[src/rtl/fetch_pkg.sv]
// fetch_pkg: shared types and constants for the instruction-fetch front end.
// Holds the FSM state encoding, the PC step and the default reset PC.
`default_nettype none

package fetch_pkg;

  typedef enum logic [1:0] {
    IDLE  = 2'd0,
    RUN   = 2'd1,
    DRAIN = 2'd2
  } state_e;

  localparam int          PC_INCR          = 4;
  localparam logic [31:0] DEFAULT_RESET_PC = 32'h0000_0000;

endpackage

`default_nettype wire

[src/rtl/sync_fifo.sv]
// sync_fifo: single-clock FIFO with clear, occupancy count and registered storage.
// Push and pop may happen together at full and at empty; a pop on empty is ignored.
`default_nettype none

module sync_fifo #(
  parameter int WIDTH = 64,
  parameter int DEPTH = 4
) (
  input  logic                     clk_i,
  input  logic                     rst_ni,
  input  logic                     clear_i,
  input  logic                     push_i,
  input  logic [WIDTH-1:0]         data_i,
  input  logic                     pop_i,
  output logic [WIDTH-1:0]         data_o,
  output logic                     empty_o,
  output logic [$clog2(DEPTH):0]   count_o
);

  localparam int PTR_W = $clog2(DEPTH);

  logic [WIDTH-1:0] mem_q [DEPTH];
  logic [PTR_W:0]   wr_q;
  logic [PTR_W:0]   rd_q;
  logic             full;
  logic             do_push;
  logic             do_pop;

  assign count_o = wr_q - rd_q;
  assign empty_o = (count_o == '0);
  assign full    = (count_o == (PTR_W+1)'(DEPTH));
  assign do_pop  = pop_i && !empty_o;
  // A push at full is only legal when the head leaves in the same cycle.
  assign do_push = push_i && (!full || do_pop);
  assign data_o  = mem_q[rd_q[PTR_W-1:0]];

  always_ff @(posedge clk_i or negedge rst_ni) begin
    if (!rst_ni) begin
      wr_q <= '0;
      rd_q <= '0;
      for (int i = 0; i < DEPTH; i++) begin
        mem_q[i] <= '0;
      end
    end else if (clear_i) begin
      wr_q <= '0;
      rd_q <= '0;
    end else begin
      if (do_push) begin
        mem_q[wr_q[PTR_W-1:0]] <= data_i;
        wr_q <= wr_q + (PTR_W+1)'(1);
      end
      if (do_pop) begin
        rd_q <= rd_q + (PTR_W+1)'(1);
      end
    end
  end

`ifndef SYNTHESIS
  always_ff @(posedge clk_i) begin
    if (rst_ni && !clear_i) begin
      assert (!(push_i && full && !do_pop));
    end
  end
`endif

endmodule

`default_nettype wire

[src/rtl/fetch_buffer.sv]
// fetch_buffer: issues in-order instruction reads and buffers {pc, word} for decode.
// Optional FETCH_BUFFER_STATS_EN adds saturating fetched/flushed counters.
`default_nettype none

module fetch_buffer
  import fetch_pkg::*;
#(
  parameter int                DATA_W   = 32,
  parameter int                ADDR_W   = 32,
  parameter int                DEPTH    = 4,
  parameter logic [ADDR_W-1:0] RESET_PC = ADDR_W'(DEFAULT_RESET_PC)
) (
  input  logic              clock,
  input  logic              reset,
  input  logic              enable,
  input  logic              redirect_valid,
  input  logic [ADDR_W-1:0] redirect_pc,
  output logic              mem_req,
  output logic [ADDR_W-1:0] mem_addr,
  input  logic              mem_rvalid,
  input  logic [DATA_W-1:0] mem_rdata,
  output logic              instr_valid,
  output logic [DATA_W-1:0] instr_data,
  output logic [ADDR_W-1:0] instr_pc,
  input  logic              instr_ready
`ifdef FETCH_BUFFER_STATS_EN
  ,
  output logic [31:0]       stat_fetched,
  output logic [31:0]       stat_flushed
`endif
);

  localparam int CNT_W = $clog2(DEPTH) + 1;

  state_e              state_q, state_d;
  logic [ADDR_W-1:0]   fetch_pc_q, fetch_pc_d;
  logic [ADDR_W-1:0]   resp_pc_q, resp_pc_d;
  logic [CNT_W-1:0]    outst_q, outst_d;
  logic [CNT_W-1:0]    discard_q, discard_d;

  logic [CNT_W-1:0]         fifo_count;
  logic                     fifo_empty;
  logic [ADDR_W+DATA_W-1:0] fifo_head;
  logic [CNT_W:0]           credit;
  logic                     issue;
  logic                     push;
  logic                     pop;

  always_comb begin
    credit     = {1'b0, fifo_count} + {1'b0, outst_q};
    issue      = (state_q == RUN) && enable && !redirect_valid &&
                 (credit < (CNT_W+1)'(DEPTH));
    push       = mem_rvalid && (discard_q == '0) && !redirect_valid;
    pop        = instr_valid && instr_ready;

    outst_d    = outst_q + CNT_W'(issue) - CNT_W'(mem_rvalid);

    // Every response still in flight at a redirect belongs to the old path.
    discard_d  = discard_q;
    if (redirect_valid) begin
      discard_d = outst_q - CNT_W'(mem_rvalid);
    end else if (mem_rvalid && (discard_q != '0)) begin
      discard_d = discard_q - CNT_W'(1);
    end

    fetch_pc_d = fetch_pc_q;
    if (redirect_valid) begin
      fetch_pc_d = redirect_pc;
    end else if (issue) begin
      fetch_pc_d = fetch_pc_q + ADDR_W'(PC_INCR);
    end

    // PC of the next kept response; discarded responses never advance it.
    resp_pc_d  = resp_pc_q;
    if (redirect_valid) begin
      resp_pc_d = redirect_pc;
    end else if (push) begin
      resp_pc_d = resp_pc_q + ADDR_W'(PC_INCR);
    end

    state_d = state_q;
    case (state_q)
      IDLE: begin
        if (enable) state_d = RUN;
      end
      RUN: begin
        if (redirect_valid && (outst_d != '0)) begin
          state_d = DRAIN;
        end else if (!enable && (outst_q == '0)) begin
          state_d = IDLE;
        end
      end
      DRAIN: begin
        if (discard_d == '0) state_d = RUN;
      end
      default: state_d = IDLE;
    endcase
  end

  always_ff @(posedge clock or negedge reset) begin
    if (!reset) begin
      state_q    <= IDLE;
      fetch_pc_q <= RESET_PC;
      resp_pc_q  <= RESET_PC;
      outst_q    <= '0;
      discard_q  <= '0;
    end else begin
      state_q    <= state_d;
      fetch_pc_q <= fetch_pc_d;
      resp_pc_q  <= resp_pc_d;
      outst_q    <= outst_d;
      discard_q  <= discard_d;
    end
  end

  sync_fifo #(
    .WIDTH (ADDR_W + DATA_W),
    .DEPTH (DEPTH)
  ) u_fifo (
    .clk_i   (clock),
    .rst_ni  (reset),
    .clear_i (redirect_valid),
    .push_i  (push),
    .data_i  ({resp_pc_q, mem_rdata}),
    .pop_i   (pop),
    .data_o  (fifo_head),
    .empty_o (fifo_empty),
    .count_o (fifo_count)
  );

  assign mem_req     = issue;
  assign mem_addr    = fetch_pc_q;
  assign instr_valid = !fifo_empty && !redirect_valid;
  assign instr_pc    = fifo_head[ADDR_W+DATA_W-1:DATA_W];
  assign instr_data  = fifo_head[DATA_W-1:0];

`ifdef FETCH_BUFFER_STATS_EN
  logic [31:0] fetched_q;
  logic [31:0] flushed_q;

  always_ff @(posedge clock or negedge reset) begin
    if (!reset) begin
      fetched_q <= '0;
      flushed_q <= '0;
    end else begin
      if (pop && (fetched_q != '1)) fetched_q <= fetched_q + 32'd1;
      if (redirect_valid && (flushed_q != '1)) flushed_q <= flushed_q + 32'd1;
    end
  end

  assign stat_fetched = fetched_q;
  assign stat_flushed = flushed_q;
`endif

endmodule

`default_nettype wire

[config.mk]
export PLATFORM = ihp-sg13g2
export DESIGN_NAME = fetch_buffer
export DESIGN_NICKNAME = d
export VERILOG_FILES = /design/src/rtl/fetch_pkg.sv /design/src/rtl/sync_fifo.sv /design/src/rtl/fetch_buffer.sv
export SDC_FILE = /design/constraint.sdc
export NUM_CORES = 1
export LEC_CHECK = 0
export BUFFER_PORTS_ARGS = -buffer_cell sg13g2_buf_2
export CORE_MARGIN = 24
export CORE_UTILIZATION = 53
export DETAILED_ROUTE_END_ITERATION = 7
export PLACE_DENSITY = 0.74
export SLEW_MARGIN = 5
export SYNTH_ARGS = -nofsm -noshare
export SYNTH_HDL_FRONTEND = slang
export SYNTH_SLANG_ARGS = --single-unit
[constraint.sdc]
create_clock -name clock -period 1.4 [get_ports clock]
set_input_delay 0.14 -clock clock [delete_from_list [all_inputs] [get_ports clock]]
set_output_delay 0.14 -clock clock [all_outputs]
set_load 0.005 [all_outputs]
# Word level (Yosys, flattened, before mapping)
# Index checks and enable logic that the tools add are counted.
[op_classes]
n_addsub = 10
n_mux = 21
n_eq_ne = 6
n_bitwise = 3
order_cmp = 4
n_reduce_logical = 31
[op_table]
columns = ["operator", "count"]
rows = [
  ["256-bit bitwise mux", 1],
  ["64-bit two-way mux", 3],
  ["64-bit binary-select mux with 2-bit select", 1],
  ["64-bit demux with 2-bit select", 1],
  ["32-bit two-way mux", 4],
  ["32-bit by 3-bit adder with 32-bit output (second input constant)", 2],
  ["3-bit two-way mux", 6],
  ["1-bit logical AND", 13],
  ["3-bit zero test", 4],
  ["2-bit two-way mux", 4],
  ["2-bit nonzero test", 4],
  ["3-bit by 1-bit adder with 3-bit output (second input constant)", 2],
  ["3-bit greater-or-equal comparator (second input constant)", 2],
  ["2-bit NOT with 3-bit output", 2],
  ["2-bit one-hot mux with 3 select lines", 1],
  ["3-bit nonzero test", 2],
  ["3-bit by 1-bit subtractor with 3-bit output", 2],
  ["3-bit by 3-bit adder with 4-bit output", 1],
  ["1-bit zero test", 4],
  ["4-bit by 3-bit < comparator with 1-bit output (second input constant)", 1],
  ["2-bit != test (second input constant)", 2],
  ["3-bit by 1-bit adder with 3-bit output", 1],
  ["3-bit == test (second input constant)", 1],
  ["3-bit by 1-bit < comparator with 1-bit output (second input constant)", 1],
  ["other kinds (10)", 10],
]
[word_totals]
register_bits = 334

# Depth between registers and ports, before layout
# Gate-level depths: netlist (run 1).
[logic_depth]
ltp_word = 10
depth_mapped = 13
depth_no_buf = 8

# Modules after synthesis
# From an unflattened synthesis (run 1), not the netlist that was laid out.
[hier_totals]
cells_unflattened = 1135
hier_area_um2 = 28837.9
[modules_own_cells]
columns = ["module", "area_per_inst_um2", "instances", "seq_area_each_um2", "cells_each"]
rows = [
  ["sync_fifo", 21243.0, 1, 12835.1, 672],
  ["fetch_buffer", 7594.9, 1, 3429.2, 463],
]

# Least setup slack after synthesis (run 1)
# No wires, ideal clock.
[synth_timing]
path_type = "register to register"
start = "register resp_pc_q[16]"
end = "register resp_pc_q[31]"
t_required_ns = 1.272
path_slack_ns = -0.051
arrival_time_ns = 1.323
stages_incl_launch_ff = 10
cell_sequence = "dfrbpq_1 buf_4 and4_1 nand4_1 nor4_1 buf_2 and4_1 nand3_1 xor2_1 o21ai_1"
[synth_between]
elab_chain_cells = 3
[synth_lines]
columns = ["element", "line_no", "rtl"]
rows = [
  ["start: declaration", "fetch_buffer.sv:37", "logic [ADDR_W-1:0] resp_pc_q, resp_pc_d;"],
  ["start signal: assignment", "fetch_buffer.sv:110", "resp_pc_q <= resp_pc_d;"],
  ["32-bit by 3-bit adder with 32-bit output", "fetch_buffer.sv:78", "resp_pc_d = resp_pc_q + ADDR_W'(PC_INCR);"],
  ["32-bit two-way mux", "fetch_buffer.sv:77", "end else if (push) begin"],
  ["32-bit two-way mux", "fetch_buffer.sv:75", "if (redirect_valid) begin"],
]
# No other way between the ends. The select of a mux whose other input is x is not followed.
# A chain may end at the register's enable or synchronous reset.

# Worst setup path after layout (run 1)
[layout_timing]
start = "register u_fifo.wr_q[1]"
end = "register fetch_pc_q[11] (netlist: mem_addr[11])"
[layout_between]
elab_chain_cells = 5
[layout_lines]
columns = ["element", "line_no", "rtl"]
rows = [
  ["start: declaration", "sync_fifo.sv:23", "logic [PTR_W:0] wr_q;"],
  ["start signal: assignment", "sync_fifo.sv:50", "wr_q <= wr_q + (PTR_W+1)'(1);"],
  ["3-bit subtractor", "sync_fifo.sv:29", "assign count_o = wr_q - rd_q;"],
  ["3-bit by 3-bit adder with 4-bit output", "fetch_buffer.sv:50", "credit = {1'b0, fifo_count} + {1'b0, outst_q};"],
  ["4-bit by 3-bit < comparator with 1-bit output", "fetch_buffer.sv:52", "(credit < (CNT_W+1)'(DEPTH));"],
  ["1-bit logical AND", "fetch_buffer.sv:51", "issue = (state_q == RUN) && enable && !redirect_valid &&"],
  ["2-bit nonzero test (no line)", "-", ""],
  ["end signal: assignment", "fetch_buffer.sv:109", "fetch_pc_q <= fetch_pc_d;"],
  ["end: declaration", "fetch_buffer.sv:36", "logic [ADDR_W-1:0] fetch_pc_q, fetch_pc_d;"],
]
# No other way between the ends.

==> run_results.csv, run 1 <==
group,metric,value,unit
outcome,status,"complete, but fails checks",
outcome,failed_checks,"negative setup slack",
place,gp_congestion,0.561,
cells_and_area,n_fill_cell,2007,
route,wl_per_cell,34.6,um
die,taps,0,
sta,fin_crit,1.59,ns
setup_path,cp-end-kind,"flip-flop",
synth,syn_area,28500,um2
power_and_ir_drop,cellPowerDensity,831,nW/um2
sta,max_freq,629,MHz
die,die_w,280,um
cells_and_area,antenna_cells,0,
die,rows,60,
sta,setup_viol,305,
route,ant_nets,0,
sta,timing.final.ws_setup,-0.190,ns
cells_and_area,nets,1710,
die,core,52500,um2
sta,fanout_violations,0,
die,start_util,54.3,%
cells_and_area,area_growth,30.4,%
cells_and_area,drive_gt1_share,26.3,%
sta,skew,0.00861,ns
cells_and_area,stdcell_count,1645,
setup_path,arrival,1.79,ns
global_routing,antenna_found_initial,0,
setup_path,slowest_stage,"or3_1",
job,maxCapViolCount,0,
synth,yosys_warnings,1,
place,dp_cells,1486,
global_routing,grt_pass1_vias,11400,
synth,synth_seq_cells,332,
place,hpwl,41200,um
clock_tree,htreeDepth,3,
global_routing,grt_max_degree,9,
global_routing,grt_pass1_wl,84600,um
worst_hold_path,min_path_type,"in2reg",
die,dieArea,78300,um2
setup_path,worst-setup-path-type,"reg2reg",
synth,synthDistinctLibCells,33,
setup_path,worstPathMaxFanout,6,
global_routing,grt_overflow,0,
sta,rsz0062_at_grt,"yes",
cells_and_area,final_util,70.8,%
clock_tree,cts_tree,"built",
power_and_ir_drop,finalPower,30.9,mW
route,initialDrtViolationCount,523,
die,pin_count,168,
setup_path,slowest_delay,0.23,ns
setup_path,start_kind,"flip-flop",
clock_tree,clk_latency,0.32,ns
sta,min_period_over_period,114,%
route,first_pass_iters,5,
synth,avgSynthCellArea,24.7,um2
global_routing,grt_util_all_layers,9.23,%
sta,drv_slew,0,
synth,synth_nets,1221,
setup_path,critPathBufInv,3,
sta,max-slew-margin-rel,89.6,%
route,vias,10600,
route,wirelength,56900,um
place,port_buffers,167,
sta,tightest_slew,0.261,ns
power_and_ir_drop,peakVddDrop,11500,uV
route,drc,0,
power_and_ir_drop,p_leak,1350,nW
clock_tree,path_clk_slew,0.03,ns
sta,hold_viol,0,
clock_tree,cts_root_buf,"buf_8",
synth,synthCells,1151,
clock_tree,cts_sinks,332,
die,die_y,280,um
setup_path,cp_top_family,"simple AND/OR/NAND/NOR gates",
synth,yosysSeqAreaShare,57.1,%
route,vias_per_cell,6.44,
setup_path,crit_required,1.60,ns
sta,fin_setup_tns,-39.39,ns
setup_path,crit_chain,"xnor2_1, nand3b_1, nand4_1, or3_1, inv_4, buf_2, buf_8, nand4_1, xnor2_1, mux2_1",
clock_tree,clk_path_buf_depth,3,
clock_tree,cts_buffers,51,
==> Yosys cell counts, drive strengths merged <==
cell	number	area, um2
dfrbpq	332	16300
mux2	270	4900
buf	108	1260
o21ai	66	599
mux4	64	2440
nand2	54	392
inv	33	185
nor2	27	196
nand3	24	218
xor2	24	348
a21oi	22	200
xnor2	22	319
nand4	15	163
and2	13	118
nor3	13	140
nand2b	12	109
a21o	11	140
a22oi	7	75.9
and3	7	88.9
and4	6	87.1
nand3b	6	76.2
nor2b	6	54.4
nor4	5	65.3
or3	2	25.4
a221oi	1	14.5
or4	1	14.5
==> worst min-delay path: cells and delay by family <==
family | cells | cell delay [ns]
and+or+nand+nor | 1 | 0.04
buffers and inverters | 1 | 0.08
AOI/OAI and AO/OA | 1 | 0.04
==> timing repair <==
action,in CTS,in global routing
setup buffers,60,35
setup endpoints to repair,360,374
gates resized for setup,181,79
endpoints found under the hold margin,15,7
hold buffers,14,5
pin swaps,26,23
==> layout make-up <==
cell class                      count  area [um2]  area share [%]
Timing Repair Buffer              544        7360            19.8
Multi-Input combinational cell    678       10900            29.4
Sequential cell                   332       16300            43.8
Clock buffer                       57        2390            6.43
Inverter                           33         192           0.518
Clock inverter                      1        10.9          0.0293
==> path summary, 6_finish.rpt <==
| path | startpoint | to | slack [ns] | depth (start not counted) |
|---|---|---|---|---|
| setup / recovery | u_fifo.wr_q[1] | mem_addr[11] | -0.19 | 10 |
| hold / removal | redirect_pc[31] | resp_pc_q[31] | 0.02 | 3 |
| setup reg to reg | u_fifo.wr_q[1] | mem_addr[11] | -0.19 | 10 |
| hold reg to reg | u_fifo.mem_q[58] | u_fifo.mem_q[58] | 0.29 | 2 |
| max in group asynchronous | reset | u_fifo.mem_q[17] | 0.58 | 5 |
| min in group asynchronous | reset | u_fifo.mem_q[54] | 0.08 | 1 |
==> power by group <==
| group | switching [mW] | internal, mW | total, mW |
|---|---|---|---|
| logic | 2.34 | 4.08 | 6.42 |
| registers | 0.741 | 15.5 | 16.2 |
| clock network | 2.80 | 5.43 | 8.23 |
==> layout by cell type (no fill, tap or decap), types with 11 or more instances in the layout <==
cell type,Yosys,layout
buf_1,49,198
nand4_1,15,15
buf_8,15,64
xnor2_1,22,22
inv_1,32,30
buf_4,27,12
nand2_2,0,13
nand3_1,24,24
dlygate4sd3_1,0,19
o21ai_1,66,66
a21oi_1,22,20
nand2b_1,12,11
and2_1,13,11
a21o_1,11,11
xor2_1,24,24
mux2_1,270,270
nand2_1,54,41
nor2_1,27,21
buf_2,17,211
dfrbpq_1,332,328
buf_16,0,97
mux4_1,64,64
==> stage by stage <==
step                hold WS, ns  area, um2  setup WS (ns)
floorplan                 0.237      28500        -0.0302
global placement          0.274      31400         -0.204
detailed placement        0.282      31500         -0.348
CTS                     0.00192      36300         -0.143
global route           0.000852      37200         -0.272
finish                   0.0249      37200         -0.190
==> routing by layer <==
| layer | routed length [um] | global-route usage [%] | vias to the layer above |
|---|---|---|---|
| Metal1 | - | - | 5451 |
| Metal2 | 30200 | 22.4 | 4973 |
| Metal3 | 25700 | 15.1 | 167 |
| Metal4 | 1060 | 0.0827 | 0 |
| Metal5 | 0 | 0 | - |
==> flip-flops by register name, indices dropped and copies added (netlist names) <==
name,cells
discard_q,3
u_fifo.wr_q,3
resp_pc_q,31
u_fifo.mem_q,256
u_fifo.rd_q,3
mem_addr,31
outst_q,3
state_q,2
==> logic make-up after synthesis <==
logic type	synth area share (%)
xor+xnor	2.34
buf+inv	5.06
simple gates	6.13
compound gates	3.61
mux	25.8
flops	57.1
(Power assumes the default switching activity.)
==> run 2: changes to the inputs <==
--- a/config.mk
+++ b/config.mk
@@ -7,7 +7,7 @@
 export LEC_CHECK = 0
 export BUFFER_PORTS_ARGS = -buffer_cell sg13g2_buf_2
 export CORE_MARGIN = 24
-export CORE_UTILIZATION = 53
+export CORE_UTILIZATION = 55
 export DETAILED_ROUTE_END_ITERATION = 7
 export PLACE_DENSITY = 0.74
 export SLEW_MARGIN = 5
==> constraint.sdc (replaced) <==
create_clock -name clock -period 1.98 [get_ports clock]
set_input_delay 0.198 -clock clock [delete_from_list [all_inputs] [get_ports clock]]
set_output_delay 0.198 -clock clock [all_outputs]
set_load 0.005 [all_outputs]
==> run_results.csv, run 2 (synthesis results as in run 1) <==
group,metric,value,unit
setup_path,slowest_delay,0.22,ns
die,start_util,56.1,%
sta,rsz0062_at_grt,"no",
cells_and_area,area_growth,14.4,%
cells_and_area,largest-register,"u_fifo.mem_q",
route,initialDrtViolationCount,467,
power_and_ir_drop,p_leak,1390,nW
setup_path,crit_top_cell,"buf_2",
setup_path,rrSetupSlack,0.21,ns
worst_hold_path,worstHoldStart,"redirect_pc[26]",
sta,fin_setup_tns,0,ns
sta,fin_crit,1.80,ns
setup_path,reg2reg_depth,8,
sta,drv_slew,0,
cells_and_area,mostFrequentLayoutCell,"dfrbpq_1",
worst_hold_path,holdPathStages,3,
power_and_ir_drop,cellPowerDensity,645,nW/um2
setup_path,r2r-end,"u_fifo.mem_q[23]",
clock_tree,cts_buffers,51,
cells_and_area,layout_common_cells,"330 x dfrbpq_1, 270 x mux2_1, 199 x buf_2, 127 x buf_1, 66 x o21ai_1",
cells_and_area,fin_area,32600,um2
clock_tree,clk_latency,0.32,ns
setup_path,worst-setup-path-type,"reg2out",
clock_tree,postCtsSetupBuffers,0,
cells_and_area,final_util,64.2,%
global_routing,grt_max_degree,9,
cells_and_area,stdcell_count,1440,
setup_path,arrival,1.60,ns
setup_path,cp_top_family,"buffers and inverters",
setup_path,start_kind,"flip-flop",
cells_and_area,antenna_cells,0,
clock_tree,cts_sinks,332,
route,wl_per_cell,35.7,um
setup_path,r2r-start,"u_fifo.rd_q[0]",
setup_path,critPathBufInv,5,
clock_tree,cts_root_buf,"buf_8",
die,rows,59,
cells_and_area,nets,1505,
global_routing,grt_overflow,0,
sta,timing.final.ws_setup,0.178,ns
power_and_ir_drop,finalPower,21.0,mW
place,hpwl,39600,um
worst_hold_path,min_path_type,"in2reg",
place,dp_cells,1382,
place,placed_area,30200,um2
die,pin_count,168,
sta,hold_viol,0,
sta,fanout_violations,0,
global_routing,grt_pass1_vias,10900,
die,taps,0,
sta,max_freq,555,MHz
global_routing,grt_util_all_layers,8.76,%
setup_path,crit_required,1.78,ns
setup_path,cp-end-kind,"output pin",
outcome,status,"complete, no violations",
route,ant_nets,0,
job,maxCapViolCount,0,
sta,tightest_slew,0.478,ns
sta,max-slew-margin-rel,81.0,%
clock_tree,clk_path_buf_depth,3,
clock_tree,htreeDepth,3,
sta,setup_viol,0,
die,die_y,276,um
die,core,50700,um2
worst_hold_path,hold_path_end,"resp_pc_q[26]",
place,dp_slack,0.160,ns
place,port_buffers,167,
route,drc,0,
clock_tree,cts_hold_buf,0,
sta,skew,0.00626,ns
cells_and_area,largest_reg_flops,256,
cells_and_area,drive_gt1_share,19.4,%
place,gp_congestion,0.568,
power_and_ir_drop,peakVddDrop,7290,uV
sta,min_period_over_period,91.0,%
setup_path,crit_chain,"nand2b_1, o21ai_1, a22oi_1, buf_1, or3_1, inv_4, buf_2, buf_4, buf_2",
sta,whs,0.0676,ns
setup_path,slowest_stage,"dfrbpq_1",
global_routing,antenna_found_initial,0,
die,dieArea,75900,um2
route,vias_per_cell,6.78,
die,die_w,276,um
global_routing,grt_pass1_wl,79100,um
route,wirelength,51500,um
setup_path,worstPathMaxFanout,8,
clock_tree,cts_tree,"built",
clock_tree,path_clk_slew,0.03,ns
route,first_pass_iters,4,
route,vias,9757,
run 2: changes by cell type in the layout (fill, tap and decap cells not counted), sizes merged:
cell,previous run,this run
buf,582,396
dlygate4sd3,19,0
run 2: what timing repair did:
action	in CTS	in global routing
endpoints found under the setup margin	14	25
pin swaps	0	2
resized for setup	6	9
run 2: how the worst max path moves through the flow:
stage | startpoint | end | slack [ns] | depth (start not counted)
final | u_fifo.rd_q[0] | mem_req | 0.18 | 9
after global routing | u_fifo.rd_q[0] | mem_req | 0.02 | 9
after CTS | u_fifo.rd_q[1] | instr_pc[18] | 0.01 | 5
after detailed placement | u_fifo.rd_q[0] | instr_data[22] | 0.16 | 5
after global placement | u_fifo.rd_q[0] | instr_data[21] | 0.22 | 5
after floorplan | mem_rvalid | resp_pc_q[31] | 0.52 | 10
run 2: worst min-delay path: stages:
cell     delay, ns
buf_2         0.07
nand2_1       0.04
o21ai_1       0.04
run 2: routing by layer:
layer   wire length [um]  track usage (%)  vias up  part of all wire, %
Metal1                 -                -     5019                    -
Metal3             24400             15.0      104                   47
Metal5                 0                0        -                    0
Metal2             26500             20.4     4634                   51
Metal4               548           0.0675        0                  1.1
run 2: cell type report:
cell class,instances,area (um2)
clock inverters,1,10.9
inverters,33,185
repair buffers,339,2960
flip-flops and latches,332,16300
multi-input cells,678,10800
fillers,2262,18100
clock buffers,57,2390
run 2: power breakdown:
group | switching [mW] | internal, mW | total, mW
logic | 1.39 | 2.32 | 3.70
clock network | 1.95 | 3.84 | 5.79
registers | 0.584 | 10.9 | 11.5
total | 3.92 | 17.1 | 21.0
